<file path="src/rtl/posit_soc_pkg.sv">
// Shared definitions for the posit SoC glue logic.
//   state_t        : batch sequencer FSM states
//   DATA_W_DEF     : default posit word / RAM data width
//   ADDR_W_DEF     : default RAM word-address width
//   pair_addr()    : word address of operand pair i, base + 2*i
package posit_soc_pkg;

    localparam int DATA_W_DEF = 16;
    localparam int ADDR_W_DEF = 11;

    typedef enum logic [2:0] {
        IDLE     = 3'd0,
        RD1      = 3'd1,
        RD2      = 3'd2,
        ISSUE    = 3'd3,
        WAIT_RES = 3'd4,
        WRITE    = 3'd5,
        DONE     = 3'd6
    } state_t;

    // Computed at 32 bits; callers truncate to their address width, which
    // gives the modulo-2^ADDR_W wrap for free.
    function automatic logic [31:0] pair_addr(input logic [31:0] base,
                                              input logic [31:0] idx);
        return base + (idx << 1);
    endfunction

endpackage

</file>
<file path="src/rtl/pulse_edge_detect.sv">
// Synchroniser plus rising-edge detector for a slow level input (PIO bit).
//   i_clk   : destination clock
//   i_rst_n : asynchronous active-low reset
//   i_level : asynchronous level input
//   o_rise  : one-cycle pulse on a 0->1 transition of the synchronised level
// STAGES must be at least 2.
module pulse_edge_detect #(
    parameter int STAGES = 2
) (
    input  logic i_clk,
    input  logic i_rst_n,
    input  logic i_level,
    output logic o_rise
);

    logic [STAGES-1:0] r_sync;
    logic              r_prev;

    always_ff @(posedge i_clk or negedge i_rst_n) begin
        if (!i_rst_n) begin
            r_sync <= '0;
            r_prev <= 1'b0;
        end else begin
            r_sync <= {r_sync[STAGES-2:0], i_level};
            r_prev <= r_sync[STAGES-1];
        end
    end

    assign o_rise = r_sync[STAGES-1] & ~r_prev;

endmodule

</file>
<file path="src/rtl/posit_mem_sequencer.sv">
// Batch sequencer: reads operand pairs from RAM A, feeds them to the posit
// unit and writes each result to RAM B.
//   clk, reset_n        : clock, asynchronous active-low reset
//   start               : PIO level, rising edge launches a batch
//   count/src_base/dst_base : batch size, first pair address, first result address
//   busy/done/err/ops_done  : PIO status (done and err are sticky)
//   a_*                 : RAM A read port (s2)
//   b_*                 : RAM B write port
//   num1/num2/op_valid/op_ready : operand handshake to the posit unit
//   result/res_valid    : result return, res_valid is a one-cycle pulse
//   dbg_state           : current FSM state
// Handshake: an operand transfer happens on a clock edge where op_valid and
// op_ready are both high; op_valid, num1 and num2 stay constant from the
// first cycle op_valid rises until that edge.
module posit_mem_sequencer
    import posit_soc_pkg::*;
#(
    parameter int DATA_W  = DATA_W_DEF,
    parameter int ADDR_W  = ADDR_W_DEF,
    parameter int RD_LAT  = 1,
    parameter int TIMEOUT = 1024
) (
    input  logic                  clk,
    input  logic                  reset_n,
    input  logic                  start,
    input  logic [ADDR_W-1:0]     count,
    input  logic [ADDR_W-1:0]     src_base,
    input  logic [ADDR_W-1:0]     dst_base,
    output logic                  busy,
    output logic                  done,
    output logic                  err,
    output logic [ADDR_W-1:0]     ops_done,
    output logic [ADDR_W-1:0]     a_address,
    output logic                  a_chipselect,
    output logic                  a_clken,
    input  logic [DATA_W-1:0]     a_readdata,
    output logic [ADDR_W-1:0]     b_address,
    output logic                  b_chipselect,
    output logic                  b_write,
    output logic [DATA_W-1:0]     b_writedata,
    output logic [DATA_W/8-1:0]   b_byteenable,
    output logic [DATA_W-1:0]     num1,
    output logic [DATA_W-1:0]     num2,
    output logic                  op_valid,
    input  logic                  op_ready,
    input  logic [DATA_W-1:0]     result,
    input  logic                  res_valid,
    output logic [2:0]            dbg_state
);

    localparam int TMO_W = (TIMEOUT > 1) ? $clog2(TIMEOUT) : 1;

    state_t              r_state;
    state_t              w_next;
    logic [ADDR_W-1:0]   r_count;
    logic [ADDR_W-1:0]   r_src;
    logic [ADDR_W-1:0]   r_dst;
    logic [ADDR_W-1:0]   r_idx;
    logic [1:0]          r_lat;
    logic [TMO_W-1:0]    r_tmo;
    logic                r_err;
    logic [DATA_W-1:0]   r_num1;
    logic [DATA_W-1:0]   r_num2;
    logic [DATA_W-1:0]   r_result;

    logic                w_start_rise;
    logic                w_accept;
    logic                w_lat_done;
    logic                w_tmo_hit;
    logic [ADDR_W-1:0]   w_idx_inc;
    logic [ADDR_W-1:0]   w_pair_addr;

    pulse_edge_detect #(.STAGES(2)) u_start_edge (
        .i_clk   (clk),
        .i_rst_n (reset_n),
        .i_level (start),
        .o_rise  (w_start_rise)
    );

    // Edges while a batch runs are dropped, not queued.
    assign w_accept    = w_start_rise && ((r_state == IDLE) || (r_state == DONE));
    // The read address is held for RD_LAT+1 cycles; data is sampled in the last.
    assign w_lat_done  = (r_lat == 2'(RD_LAT));
    assign w_tmo_hit   = (TIMEOUT != 0) && (r_tmo == TMO_W'(TIMEOUT - 1));
    assign w_idx_inc   = r_idx + {{(ADDR_W-1){1'b0}}, 1'b1};
    assign w_pair_addr = ADDR_W'(pair_addr(32'(r_src), 32'(r_idx)));

    // State register
    always_ff @(posedge clk or negedge reset_n) begin
        if (!reset_n) begin
            r_state <= IDLE;
        end else begin
            r_state <= w_next;
        end
    end

    // Next-state logic
    always_comb begin
        w_next = r_state;
        case (r_state)
            IDLE, DONE: if (w_accept) w_next = (count == '0) ? DONE : RD1;
            RD1:        if (w_lat_done) w_next = RD2;
            RD2:        if (w_lat_done) w_next = ISSUE;
            ISSUE:      if (op_ready) w_next = WAIT_RES;
            WAIT_RES: begin
                // A result arriving on the timeout cycle still wins.
                if (res_valid)      w_next = WRITE;
                else if (w_tmo_hit) w_next = DONE;
            end
            WRITE:      w_next = (w_idx_inc == r_count) ? DONE : RD1;
            default:    w_next = IDLE;
        endcase
    end

    // Batch registers, counters and captured data
    always_ff @(posedge clk or negedge reset_n) begin
        if (!reset_n) begin
            r_count  <= '0;
            r_src    <= '0;
            r_dst    <= '0;
            r_idx    <= '0;
            r_lat    <= '0;
            r_tmo    <= '0;
            r_err    <= 1'b0;
            r_num1   <= '0;
            r_num2   <= '0;
            r_result <= '0;
        end else begin
            if (w_accept) begin
                r_count <= count;
                r_src   <= src_base;
                r_dst   <= dst_base;
                r_idx   <= '0;
                r_err   <= 1'b0;
            end
            if ((r_state == RD1) || (r_state == RD2)) begin
                r_lat <= w_lat_done ? 2'd0 : r_lat + 2'd1;
            end else begin
                r_lat <= 2'd0;
            end
            if ((r_state == RD1) && w_lat_done) r_num1 <= a_readdata;
            if ((r_state == RD2) && w_lat_done) r_num2 <= a_readdata;
            if (r_state == WAIT_RES) begin
                r_tmo <= r_tmo + TMO_W'(1);
                if (res_valid)      r_result <= result;
                else if (w_tmo_hit) r_err    <= 1'b1;
            end else begin
                r_tmo <= '0;
            end
            if (r_state == WRITE) r_idx <= w_idx_inc;
        end
    end

    // Outputs decoded from state
    always_comb begin
        busy         = (r_state != IDLE) && (r_state != DONE);
        done         = (r_state == DONE);
        err          = r_err;
        ops_done     = r_idx;
        dbg_state    = r_state;
        num1         = r_num1;
        num2         = r_num2;
        a_address    = '0;
        a_chipselect = 1'b0;
        a_clken      = 1'b0;
        b_address    = '0;
        b_chipselect = 1'b0;
        b_write      = 1'b0;
        b_writedata  = '0;
        b_byteenable = '0;
        op_valid     = 1'b0;
        case (r_state)
            RD1: begin
                a_address    = w_pair_addr;
                a_chipselect = 1'b1;
                a_clken      = 1'b1;
            end
            RD2: begin
                a_address    = w_pair_addr + {{(ADDR_W-1){1'b0}}, 1'b1};
                a_chipselect = 1'b1;
                a_clken      = 1'b1;
            end
            ISSUE: op_valid = 1'b1;
            WRITE: begin
                b_address    = r_dst + r_idx;
                b_chipselect = 1'b1;
                b_write      = 1'b1;
                b_writedata  = r_result;
                b_byteenable = '1;
            end
            default: ;
        endcase
    end

endmodule

</file>
<file path="config.mk">
export PLATFORM = ihp-sg13g2
export DESIGN_NAME = posit_mem_sequencer
export DESIGN_NICKNAME = d
export VERILOG_FILES = /design/src/rtl/posit_soc_pkg.sv /design/src/rtl/pulse_edge_detect.sv /design/src/rtl/posit_mem_sequencer.sv
export SDC_FILE = /design/constraint.sdc
export NUM_CORES = 1
export LEC_CHECK = 0
export BUFFER_PORTS_ARGS = -buffer_cell sg13g2_buf_2
export CAP_MARGIN = 20
export CORE_ASPECT_RATIO = 1.1
export CORE_MARGIN = 25
export CORE_UTILIZATION = 55
export CTS_CLUSTER_DIAMETER = 60
export DETAILED_ROUTE_END_ITERATION = 8
export PLACE_DENSITY = 0.84
export SKIP_LAST_GASP = 1
export SYNTH_ARGS = -nofsm -noshare
export SYNTH_HDL_FRONTEND = slang
export SYNTH_SLANG_ARGS = --single-unit
</file>
<file path="constraint.sdc">
create_clock -name clk -period 2.4 [get_ports clk]
set_clock_uncertainty 0.05 [all_clocks]
set_input_delay 0.36 -clock clk [delete_from_list [all_inputs] [get_ports clk]]
set_output_delay 0.36 -clock clk [all_outputs]
set_load 0.05 [all_outputs]
</file>
Yosys cells after proc, flatten, opt, wreduce, memory -nomap -nowiden --
Index checks and enable logic that the tools add are counted. W data, S select, Z words.
Operators by class: bitwise operators 2, multiplexer cells 25, $add $sub $neg 6, eq/ne operators 15, reduce and logical (&&, ||, !) cells 14
Operators with widths (count):
- $mux W11 | 3
- $mux W3 | 8
- $add A11 B1 Y11 const B | 2
- $add A11 B11 Y11 | 2
- $pmux W11 S2 | 1
- $pmux W3 S6 | 1
- $mux W16 | 1
- $eq A11 B11 Y1 | 1
- $logic_not A11 Y1 | 1
- $add A10 B1 Y10 const B | 1
- $eq A10 B10 Y1 const B | 1
- $mux W10 | 1
- $eq A3 B3 Y1 const B | 3
- $ne A2 B2 Y1 const B | 4
- $mux W1 | 7
- $eq A3 B2 Y1 const B | 2
- $mux W2 | 3
- $ne A3 B3 Y1 const B | 2
- $reduce_and A5 Y1 | 1
- $logic_and A1 B1 Y1 | 4
- $reduce_or A2 Y1 | 2
- $eq A3 B1 Y1 const B | 1
- $logic_not A3 Y1 | 1
- $reduce_bool A3 Y1 | 1
- other kinds (7) | 8
Word-level totals: output and inout port bits 94, input port bits 70, word-level logic and storage cells 75, flip-flop bits (word level) 111

Logic depth before layout (Yosys ltp) --
Gate-level depths: netlist of run 1.
word-level depth 7, depth in mapped cells 12, gate-level depth less buffers 10

Cells and area by module --
A second synthesis of run 1 with hierarchy kept.
Second synthesis, totals: cell total of the unflattened synthesis 659, area, all modules 11639.1 µm²
By module, submodules not included:
- posit_mem_sequencer | instances 1, cells each 655, area an instance 11479.4 µm², sequential area each 5290.8 µm²
- pulse_edge_detect | instances 1, cells each 4, area an instance 159.7 µm², sequential area each 147.0 µm²

Least setup slack after synthesis of run 1 --
No wires, ideal clock.
path kind register to output, start register r_idx[0], in the netlist ops_done[0], end output a_address[10], cell stages (with the launch flop) 11, required time 1.990 ns, path slack 0.042 ns, arrival time 1.948 ns, buffers on the path 1, cell sequence dfrbpq_1 buf_8 and3_1 a21o_2 a221oi_1 o21ai_1 nand3_1 a221oi_1 nand4_1 nand4_1 nand3b_1
On the way: word-level cells in the longest chain between the ends 3
RTL lines:
- start: declaration | line posit_mem_sequencer.sv:58 | logic [ADDR_W-1:0] r_idx;
- start signal: assignment | line posit_mem_sequencer.sv:150 | if (r_state == WRITE) r_idx <= w_idx_inc;
- $add A11 B11 Y11 * | line posit_soc_pkg.sv:25 | return base + (idx << 1);
- $add A11 B1 Y11 | line posit_mem_sequencer.sv:179 | a_address = w_pair_addr + {{(ADDR_W-1){1'b0}}, 1'b1};
- $pmux W11 S2 * | line posit_mem_sequencer.sv:172 | case (r_state)
- end: declaration | line posit_mem_sequencer.sv:33 | output logic [ADDR_W-1:0] a_address,
Every way passes the cells marked *; elsewhere a longest branch is shown, timed or not.

Worst setup path in the final report of run 1 --
start register r_src[2], end output a_address[10]
On the way: word-level cells in the longest chain between the ends 3
RTL lines:
- start: declaration | line posit_mem_sequencer.sv:56 | logic [ADDR_W-1:0] r_src;
- start signal: assignment | line posit_mem_sequencer.sv:131 | r_src <= src_base;
- $add A11 B11 Y11 * | line posit_soc_pkg.sv:25
- $add A11 B1 Y11 | line posit_mem_sequencer.sv:179
- $pmux W11 S2 * | line posit_mem_sequencer.sv:172
Marks and branches as above.

==> summary.md, run 1 <==
| Metric | Value |
|---|---|
| Status | finished, violations left |
| Violated checks | max-fanout violations, negative setup slack |
| Cell variety after synth | 37 |
| P per Cell Area | ~650 nW/µm² |
| Largest net degree at the start of global routing | 17 |
| Least-Margin Pin Slew | roughly 0.52 ns |
| Crit-path max FO | 4 |
| Final Cell Area | approximately 14000 µm² |
| Dpl ws | -0.0182 ns |
| Core area | 20000 µm² |
| Buffer and inverter count on the worst path | 3 |
| Sequential area share after synthesis | 0.486 |
| Cts bufs inserted | 17 |
| Largest family of logic cells by synthesized area | simple AND/OR/NAND/NOR gates |
| CP cell instances | a21o_1, a21o_2, a221oi_1, nor2_1, mux2_1, a221oi_1, buf_2, nand4_1, buf_1, or4_1, nand3b_1, buf_8 |
| Syn avg cell area | 17.8 µm² |
| Die area | approximately 37000 µm² |
| Vias | 5409 |
| Compound-Gate Fraction of Synth Area | 0.0922 |
| CP Class | flop to output pin |
| CP Capture Type | output pin |
| CP max stage cell | dfrbpq_1 |
| RR Startpoint | ops_done[2] |
| Main synth FF type | dfrbpq_1 |
| Max IR drop VDD | 0.0162 V |
| CTS tree | built |
| Leak pwr | 490 nW |
| GRT overflow | 0 |
| Commonest non-fill, non-tap cell in the layout | buf_2 |
| R2r endpoint | dbg_state[2] |
| Hold path start | start |
| Die width | 186 µm |
| Rows | 39 |
| Final setup margin | -0.154 ns |
| Clock Path Buffers | 2 |
| Clock latency on the worst-skew pair | 0.30 ns |
| Max Transition Viols Final | 0 |
| Simple-gate share of the synthesized area | 0.171 |
| Max-Slew Margin vs Limit | 0.792 |
| Hold Crit Class | input pin to flop |
| #FFs+latches synth | 111 |
| Fin crit period | 2.55 ns |
| First-pass GRT wire length | between 30 and 40 mm |
| Xor/xnor share of the synthesized area | 0.0726 |
| Max-fanout violation count | 1 |
| Min-Delay Path Depth | 1 |
| H-tree lvl count | 4 |
| Endpoint, Worst Hold | u_start_edge.r_sync[0] |
| Metal3 routed WL | between 9 and 10 mm |
| Nets | 930 |
| Reg2reg path depth | 10 |
| Synth warnings | 1 |
| IO Pins | 164 |
| Die Ht | 200 µm |
| Vias in the first global route | 5171 |
| Critical path data required time | 1.99 ns |
| Share of cells above drive strength 1 | 0.241 |
| Initial Util | 0.561 |
| ANT nets after route | 0 |
| Max cap viols | 0 |
| Fmax | 392 MHz |
| CTS clk-pin slew, worst paths | 0.03 ns |
| Clock Sink Count | between 100 and 150 |
| Global Route Usage Sum | 0.0907 |
| N_diodes | 0 |
| I/O Buffers | approximately 160 |
| Most frequent CP cell | a221oi_1 |
| Initial antenna violation count | 0 |
| Setup-failing EPs final | 6 |
| Iteration-0 DRC Markers | 340 |
| Root buf cell | buf_8 |
| Multiplexer area fraction after synthesis | 0.130 |
| Via density per instance | 6.30 |
| Routed wire length | 25.8 mm |
| Final Cycle Share | 1.06 |
| Startpoint Class | flop |
| Placed wire-length estimate | 20.5 mm |
| Post-Synthesis Cells | 630 |
| Area Growth Syn to Fin | 23.3% |
| Tapcell Cnt | 0 |
| Hold-fix buffers, CTS | 0 |
| WL/cell | around 30 µm |
| Slowest Stage Delay on Critical Path | approximately 0.21 ns |
| Worst reg-to-reg setup slack | roughly 0.37 ns |
| Metal4 wire length | 1.26 mm |
| Pre-antenna DRT Iters | 5 |
| Final hold vios | 0 |
| Wire length on Metal2 | between 10 and 15 mm |
| Most frequent cells in the layout | buf_2 (163), dfrbpq_1 (109), buf_1 (85) |
| Final Wtd Congestion | 0.582 |
| Syn_nets | 700 |
| CP Data Arrival Time | between 2 and 2.5 ns |
| Crit path max-delay family | compound AO/OA/AOI/OAI gates |
| Drt drc | 0 |
| DP Area | between 10000 and 15000 µm² |
| RSZ-0062 raised after global routing | true |
| Hold Worst Slack | around 0.10 ns |
| Synth Cell Area | 11200 µm² |
## worst max path at each step
stage | slack (ns) | from | cells after the start | end
floorplan | 0.04 | ops_done[0] | 10 | a_address[10]
global placement | 0.14 | ops_done[0] | 10 | a_address[10]
detailed placement | -0.02 | ops_done[0] | 10 | a_address[10]
CTS | -0.09 | r_src[1] | 12 | a_address[10]
global route | -0.30 | r_src[1] | 12 | a_address[9]
finish | -0.15 | r_src[2] | 12 | a_address[10]
## layer usage
metal,up-vias,part of all wire,global-route usage
Metal1,2707,-,-
Metal2,2496,0.57,0.254
Metal3,206,0.38,0.120
Metal4,0,0.049,0.00438
Metal5,-,0,0
## layout make-up
cell class / instances / area [µm²]
Timing Repair Buffer: 257 / 2270
Clock buffer: 17 / 749
Multi-Input combinational cell: 454 / 5230
Inverter: 19 / 105
Clock inverter: 1 / 5.44
Sequential cell: 111 / 5440
Fill cell: 903 / 6150
## kinds of logic after synthesis
logic type / after synthesis
xor+xnor: 56
flops: 111
simple gates: 217
mux: 80
compound gates: 101
buf+inv: 65
## sequential cells by signal, indices dropped and copies added, names as in the netlist
name	count
num1	16
r_tmo	10
u_start_edge.r_prev	1
r_dst	11
err	1
ops_done	11
r_result	16
u_start_edge.r_sync	2
r_lat	2
dbg_state	3
num2	16
r_count	11
r_src	11
## Yosys cell counts, drive strengths merged, types with 15 or more instances
master / number / area, µm²
nand3: 18 / 163
a21oi: 22 / 200
mux2: 80 / 1450
buf: 46 / 445
xor2: 18 / 261
o21ai: 50 / 454
xnor2: 38 / 552
nor3: 15 / 143
dfrbpq: 111 / 5440
nor2: 54 / 392
nand2: 49 / 363
and2: 24 / 218
inv: 19 / 105
## power by group
group          total (W)  internal, W  switching, W
registers        0.00388      0.00352      0.000361
clock network    0.00152     0.000999      0.000517
logic            0.00357      0.00135       0.00222
## through the flow
stage / utilization / total power [W] / instances / TNS [ns]
floorplan: - / 0.00633 / 630 / 0
global placement: 0.638 / 0.00717 / 814 / 0
detailed placement: 0.638 / 0.00729 / 814 / -0.0182
CTS: 0.684 / 0.00889 / 847 / -0.276
global route: 0.692 / 0.00934 / 859 / -1.45
finish: 0.692 / 0.00897 / 859 / -0.587
## what timing repair did
item	CTS	global route
gates resized for setup	10	15
setup endpoints to repair	7	8
setup buffers	15	13
pin swaps	17	15
Power figures use the tool's default switching activity.
==> run 2: changes to the inputs <==
CORE_MARGIN = default   (was 25)
CORE_UTILIZATION = 59   (was 55)
PLACE_DENSITY = 0.89   (was 0.84)
clock period = 3.13 ns   (was 2.4 ns; I/O delays follow)
==> run 2 against run 1 <==
Sequential power down 23%. Critical endpoint unchanged. Design area decreased by 3.0%. First-iteration DRC count rose by 46%. Clock-buffer cell count stayed put. Critical path type unchanged. Non-clock buffer count fell by 38. The run ends with max-fanout violations unresolved. Utilization increased by 3.9 points.
==> summary.md, run 2 (synthesis results as in run 1) <==
| Metric | Value |
|---|---|
| Final Cycle Share | 0.924 |
| Dpl ws | just over 0.6 ns |
| Drt drc | 0 |
| CTS tree | built |
| Max-Slew Margin vs Limit | 0.847 |
| CP Capture Type | output pin |
| GR Util Metal2 | 0.290 |
| Die area | 29900 µm² |
| RR Startpoint | ops_done[0] |
| # resized after CTS | 0 |
| Initial Util | 0.611 |
| Final Cell Area | between 10000 and 15000 µm² |
| CTS clk-pin slew, worst paths | 0.03 ns |
| Grt peak-use layer | Metal2 |
| Rows | 37 |
| Hold-fix buffers, CTS | 0 |
| First-pass GRT wire length | 36.2 mm |
| Non-filler instance count after layout | 821 |
| Final Wtd Congestion | 0.582 |
| Vias in the first global route | 5187 |
| Routed wire length | approximately 24 mm |
| Global Route Usage Sum | 0.106 |
| Critical path data required time | 2.61 ns |
| Violated checks | max-fanout violations |
| Crit path from | ops_done[0] |
| Core area | 18300 µm² |
| RSZ-0062 raised after global routing | false |
| Worst reg-to-reg setup slack | around 0.9 ns |
| Share of cells above drive strength 1 | 0.233 |
| Hold Crit Class | flop to flop |
| Metal3 Use GR | 0.149 |
| GRT overflow | 0 |
| Vias | 5271 |
| Most frequent cells in the layout | buf_2 (163), dfrbpq_1 (111), mux2_1 (79) |
| Leak pwr | slightly above 400 nW |
| Least-Margin Pin Slew | 0.383 ns |
| I/O Buffers | 163 |
| Initial antenna violation count | 0 |
| Max Transition Viols Final | 0 |
| Total negative slack | 0 ns |
| Crit-path max FO | 8 |
| Final hold vios | 0 |
| H-tree lvl count | 4 |
| N_diodes | 0 |
| Fin crit period | 2.89 ns |
| ANT nets after route | 0 |
| Iteration-0 DRC Markers | between 400 and 500 |
| Largest net degree at the start of global routing | 17 |
| Setup-failing EPs final | 0 |
| Fmax | ~350 MHz |
| Via density per instance | 6.42 |
| Clock Path Buffers | 2 |
| Area Growth Syn to Fin | 19.6% |
| Final Core Density | 0.731 |
| Die Ht | 180 µm |
| Final setup margin | 0.238 ns |
| Placed wire-length estimate | 19.2 mm |
| Clock Sink Count | 111 |
| Nets | a little under 900 |
| # placed instances | between 800 and 900 |
| Clock latency on the worst-skew pair | 0.29 ns |
| Commonest non-fill, non-tap cell in the layout | buf_2 |
| Cts bufs inserted | 17 |
| Pre-antenna DRT Iters | 8 |
| IO Pins | 164 |
| P per Cell Area | 499 nW/µm² |
| CP Data Arrival Time | around 2.4 ns |
| Max-fanout violation count | 1 |
| Post CTS Setup Buffer Count | 0 |
| Startpoint Class | flop |
| Max cap viols | 0 |
| DP Area | 12600 µm² |
| Die width | 166 µm |
| Status | finished, violations left |
| CP Class | flop to output pin |
| Tapcell Cnt | 0 |
| WL/cell | 28.8 µm |
| Max IR drop VDD | 0.00467 V |
| GR Util Metal4 | 0.00725 |
| Hold path start | u_start_edge.r_sync[0] |
| Root buf cell | buf_8 |
[run 2: layout make-up]
cell class / instances / area, µm²
sequential: 111 / 5440
multi-input combinational: 454 / 5210
fill: 782 / 4930
timing repair buffer: 219 / 1890
clock buffer: 17 / 749
inverter: 19 / 105
clock inverter: 1 / 5.44
[run 2: metal layers]
metal   up-vias  wire length (µm)
Metal4        3              1080
Metal5        -                24
Metal3      162              9740
Metal2     2472             12800
Metal1     2634                 -
[run 2: power breakdown]
group | internal, W | switching (W)
combinational | 0.000943 | 0.00160
clock | 0.000765 | 0.000381
sequential | 0.00269 | 0.000297
[run 2: worst paths after layout]
kind,cells after the start,end
setup / recovery,10,a_address[10]
hold / removal,0,u_start_edge.r_sync[1]
setup reg to reg,10,dbg_state[2]
hold reg to reg,0,u_start_edge.r_sync[1]
max in group asynchronous,4,num1[7]
min in group asynchronous,1,r_count[7]
[run 2: worst max-delay path, cell delays in order, from the launching register on]
cell and delay (ns):
dfrbpq_1 0.27, a21o_1 0.16, a21o_2 0.14, a221oi_1 0.11, o21ai_1 0.26, nand3_1 0.17, a221oi_1 0.28, nand4_1 0.23
or4_1 0.24, nand3b_1 0.05, buf_2 0.15
[run 2: stage by stage]
step                      hold WS [ns]  power [W]
after floorplan                  0.134    0.00485
after global placement           0.136    0.00544
after detailed placement         0.136    0.00554
after CTS                        0.145    0.00670
after global routing             0.149    0.00697
final                            0.144    0.00668
==> run 3: changes to the inputs <==
CORE_ASPECT_RATIO = 1.75   (was 1.1)
==> run 3 against run 2 <==
The run still ends with max-fanout violations unresolved. Utilization is 0.14 points lower. Total power is 1.2% higher. Global-route usage is 0.84 points higher. Sequential cell count stayed put. Maximum frequency is 2.7% lower. Worst hold slack better by 0.0017 ns. Sequential share of layout area is 0.13 points lower. Sequential power hardly changed. First-iteration DRC count is 10% lower.
==> summary.md, run 3 (synthesis results as in run 1) <==
| Metric | Value |
|---|---|
| Status | finished, violations left |
| Violated checks | max-fanout violations |
| Die area | 30200 µm² |
| Worst reg-to-reg setup slack | 0.99 ns |
| I/O Buffers | 163 |
| Iteration-0 DRC Markers | 446 |
| Hold Crit Class | flop to flop |
| Fmax | 336 MHz |
| Final Cell Area | 13400 µm² |
| Max Transition Viols Final | 0 |
| Root buf cell | buf_8 |
| Least-Margin Pin Slew | 0.326 ns |
| P per Cell Area | 503 nW/µm² |
| Final Core Density | 0.730 |
| Via density per instance | 6.69 |
| Initial antenna violation count | 0 |
| Routed wire length | 25.7 mm |
| Reg2reg path depth | 10 |
| Clock latency on the worst-skew pair | around 0.3 ns |
| Max-fanout violation count | 1 |
| CP Data Arrival Time | 2.45 ns |
| Largest net degree at the start of global routing | 17 |
| Die Ht | 217 µm |
| Area Growth Syn to Fin | 20.0% |
| Clock Sink Count | 111 |
| R2r endpoint | dbg_state[2] |
| Cts bufs inserted | 17 |
| Core area | 18400 µm² |
| Final Wtd Congestion | between 0.5 and 0.6 |
| CTS clk-pin slew, worst paths | 0.03 ns |
| GRT overflow | 0 |
| Die width | 139 µm |
| Placed wire-length estimate | 20.5 mm |
| Fin crit period | ~3 ns |
| ANT nets after route | 0 |
| DP Area | around 13000 µm² |
| Critical path data required time | 2.61 ns |
| CP Class | flop to output pin |
| CTS tree | built |
| Max-Slew Margin vs Limit | 0.870 |
| Post CTS Setup Buffer Count | 0 |
| Crit-path max FO | 8 |
| Crit path from | ops_done[0] |
| Drt drc | 0 |
| H-tree lvl count | 4 |
| Hold-fix buffers, CTS | 0 |
| IO Pins | 164 |
| Max cap viols | 0 |
| RR Startpoint | ops_done[3] |
| Share of cells above drive strength 1 | 0.235 |
| Pre-antenna DRT Iters | 5 |
| Rows | between 40 and 50 |
| Tapcell Cnt | 0 |
| WL/cell | 31.1 µm |
| Total negative slack | 0 ns |
| Vias | 5525 |
| Commonest non-fill, non-tap cell in the layout | buf_2 |
| Final hold vios | 0 |
| Most frequent cells in the layout | buf_2 (166), dfrbpq_1 (111), mux2_1 (79) |
| Leak pwr | 414 nW |
| Setup-failing EPs final | 0 |
| Global Route Usage Sum | 0.115 |
| Fillers | between 700 and 800 |
| Non-filler instance count after layout | 826 |
| N_diodes | 0 |
| Startpoint Class | flop |
| Max IR drop VDD | 0.00408 V |
| Initial Util | 0.608 |
| # placed instances | 804 |
| CP Capture Type | output pin |
| Worst setup path end | b_address[10] |
| Clock Path Buffers | 2 |
| RSZ-0062 raised after global routing | false |
| First-pass GRT wire length | 38.9 mm |
| Vias in the first global route | roughly 5.3k |
| Final Cycle Share | 0.950 |
| Nets | 897 |
| # resized after CTS | 0 |
-- run 3: changes by cell type in the layout (fill, tap and decap cells not counted), sizes merged --
cell	before	now
buf	236	241
-- run 3: final cells by class --
cell class	count	area (µm²)	share of cell area
clock buffer	17	749	0.0558
clock inverter	1	5.44	0.000405
timing repair buffer	224	1930	0.143
inverter	19	105	0.00783
multi-input combinational	454	5210	0.388
sequential	111	5440	0.405
-- run 3: critical path: stages, from the launching register on --
cell      delay [ns]
dfrbpq_1        0.19
buf_1           0.14
buf_1           0.16
a21o_1          0.15
a221oi_1        0.25
nand3b_1        0.14
nand4_1         0.19
a221oi_1        0.28
o21ai_1         0.15
a22oi_1         0.13
or3_1           0.11
and3_1          0.12
buf_2           0.14
-- run 3: per-stage QoR --
step                worst slack, ns  power, W  hold slack, ns
finish                        0.157   0.00676           0.146
global route                 0.0291   0.00703           0.154
CTS                           0.128   0.00676           0.148
detailed placement            0.480   0.00557           0.139
global placement              0.656   0.00546           0.136
floorplan                     0.662   0.00485           0.134
-- run 3: worst min-delay path by stage --
stage	from	endpoint	slack, ns	depth (start not counted)
global route	u_start_edge.r_sync[0]	u_start_edge.r_sync[1]	0.15	0
CTS	u_start_edge.r_sync[0]	u_start_edge.r_sync[1]	0.15	0
global placement	u_start_edge.r_sync[0]	u_start_edge.r_sync[1]	0.14	0
detailed placement	u_start_edge.r_sync[0]	u_start_edge.r_sync[1]	0.14	0
floorplan	u_start_edge.r_sync[0]	u_start_edge.r_sync[1]	0.13	0
finish	u_start_edge.r_sync[0]	u_start_edge.r_sync[1]	0.15	0
-- run 3: metal layers --
metal | wire, µm | vias up | share of wire | GRT usage
Metal2 | 14000 | 2605 | 0.54 | 0.314
Metal3 | 9970 | 272 | 0.39 | 0.152
Metal1 | - | 2643 | - | -
Metal4 | 1690 | 5 | 0.066 | 0.0136
Metal5 | 38 | - | 0.0015 | 0
-- run 3: power by group --
| group | internal, W | switching [W] | total, W |
|---|---|---|---|
| sequential | 0.00269 | 0.000296 | 0.00299 |
| clock | 0.000766 | 0.000398 | 0.00116 |
| combinational | 0.000949 | 0.00166 | 0.00261 |
| total | 0.00441 | 0.00235 | 0.00676 |
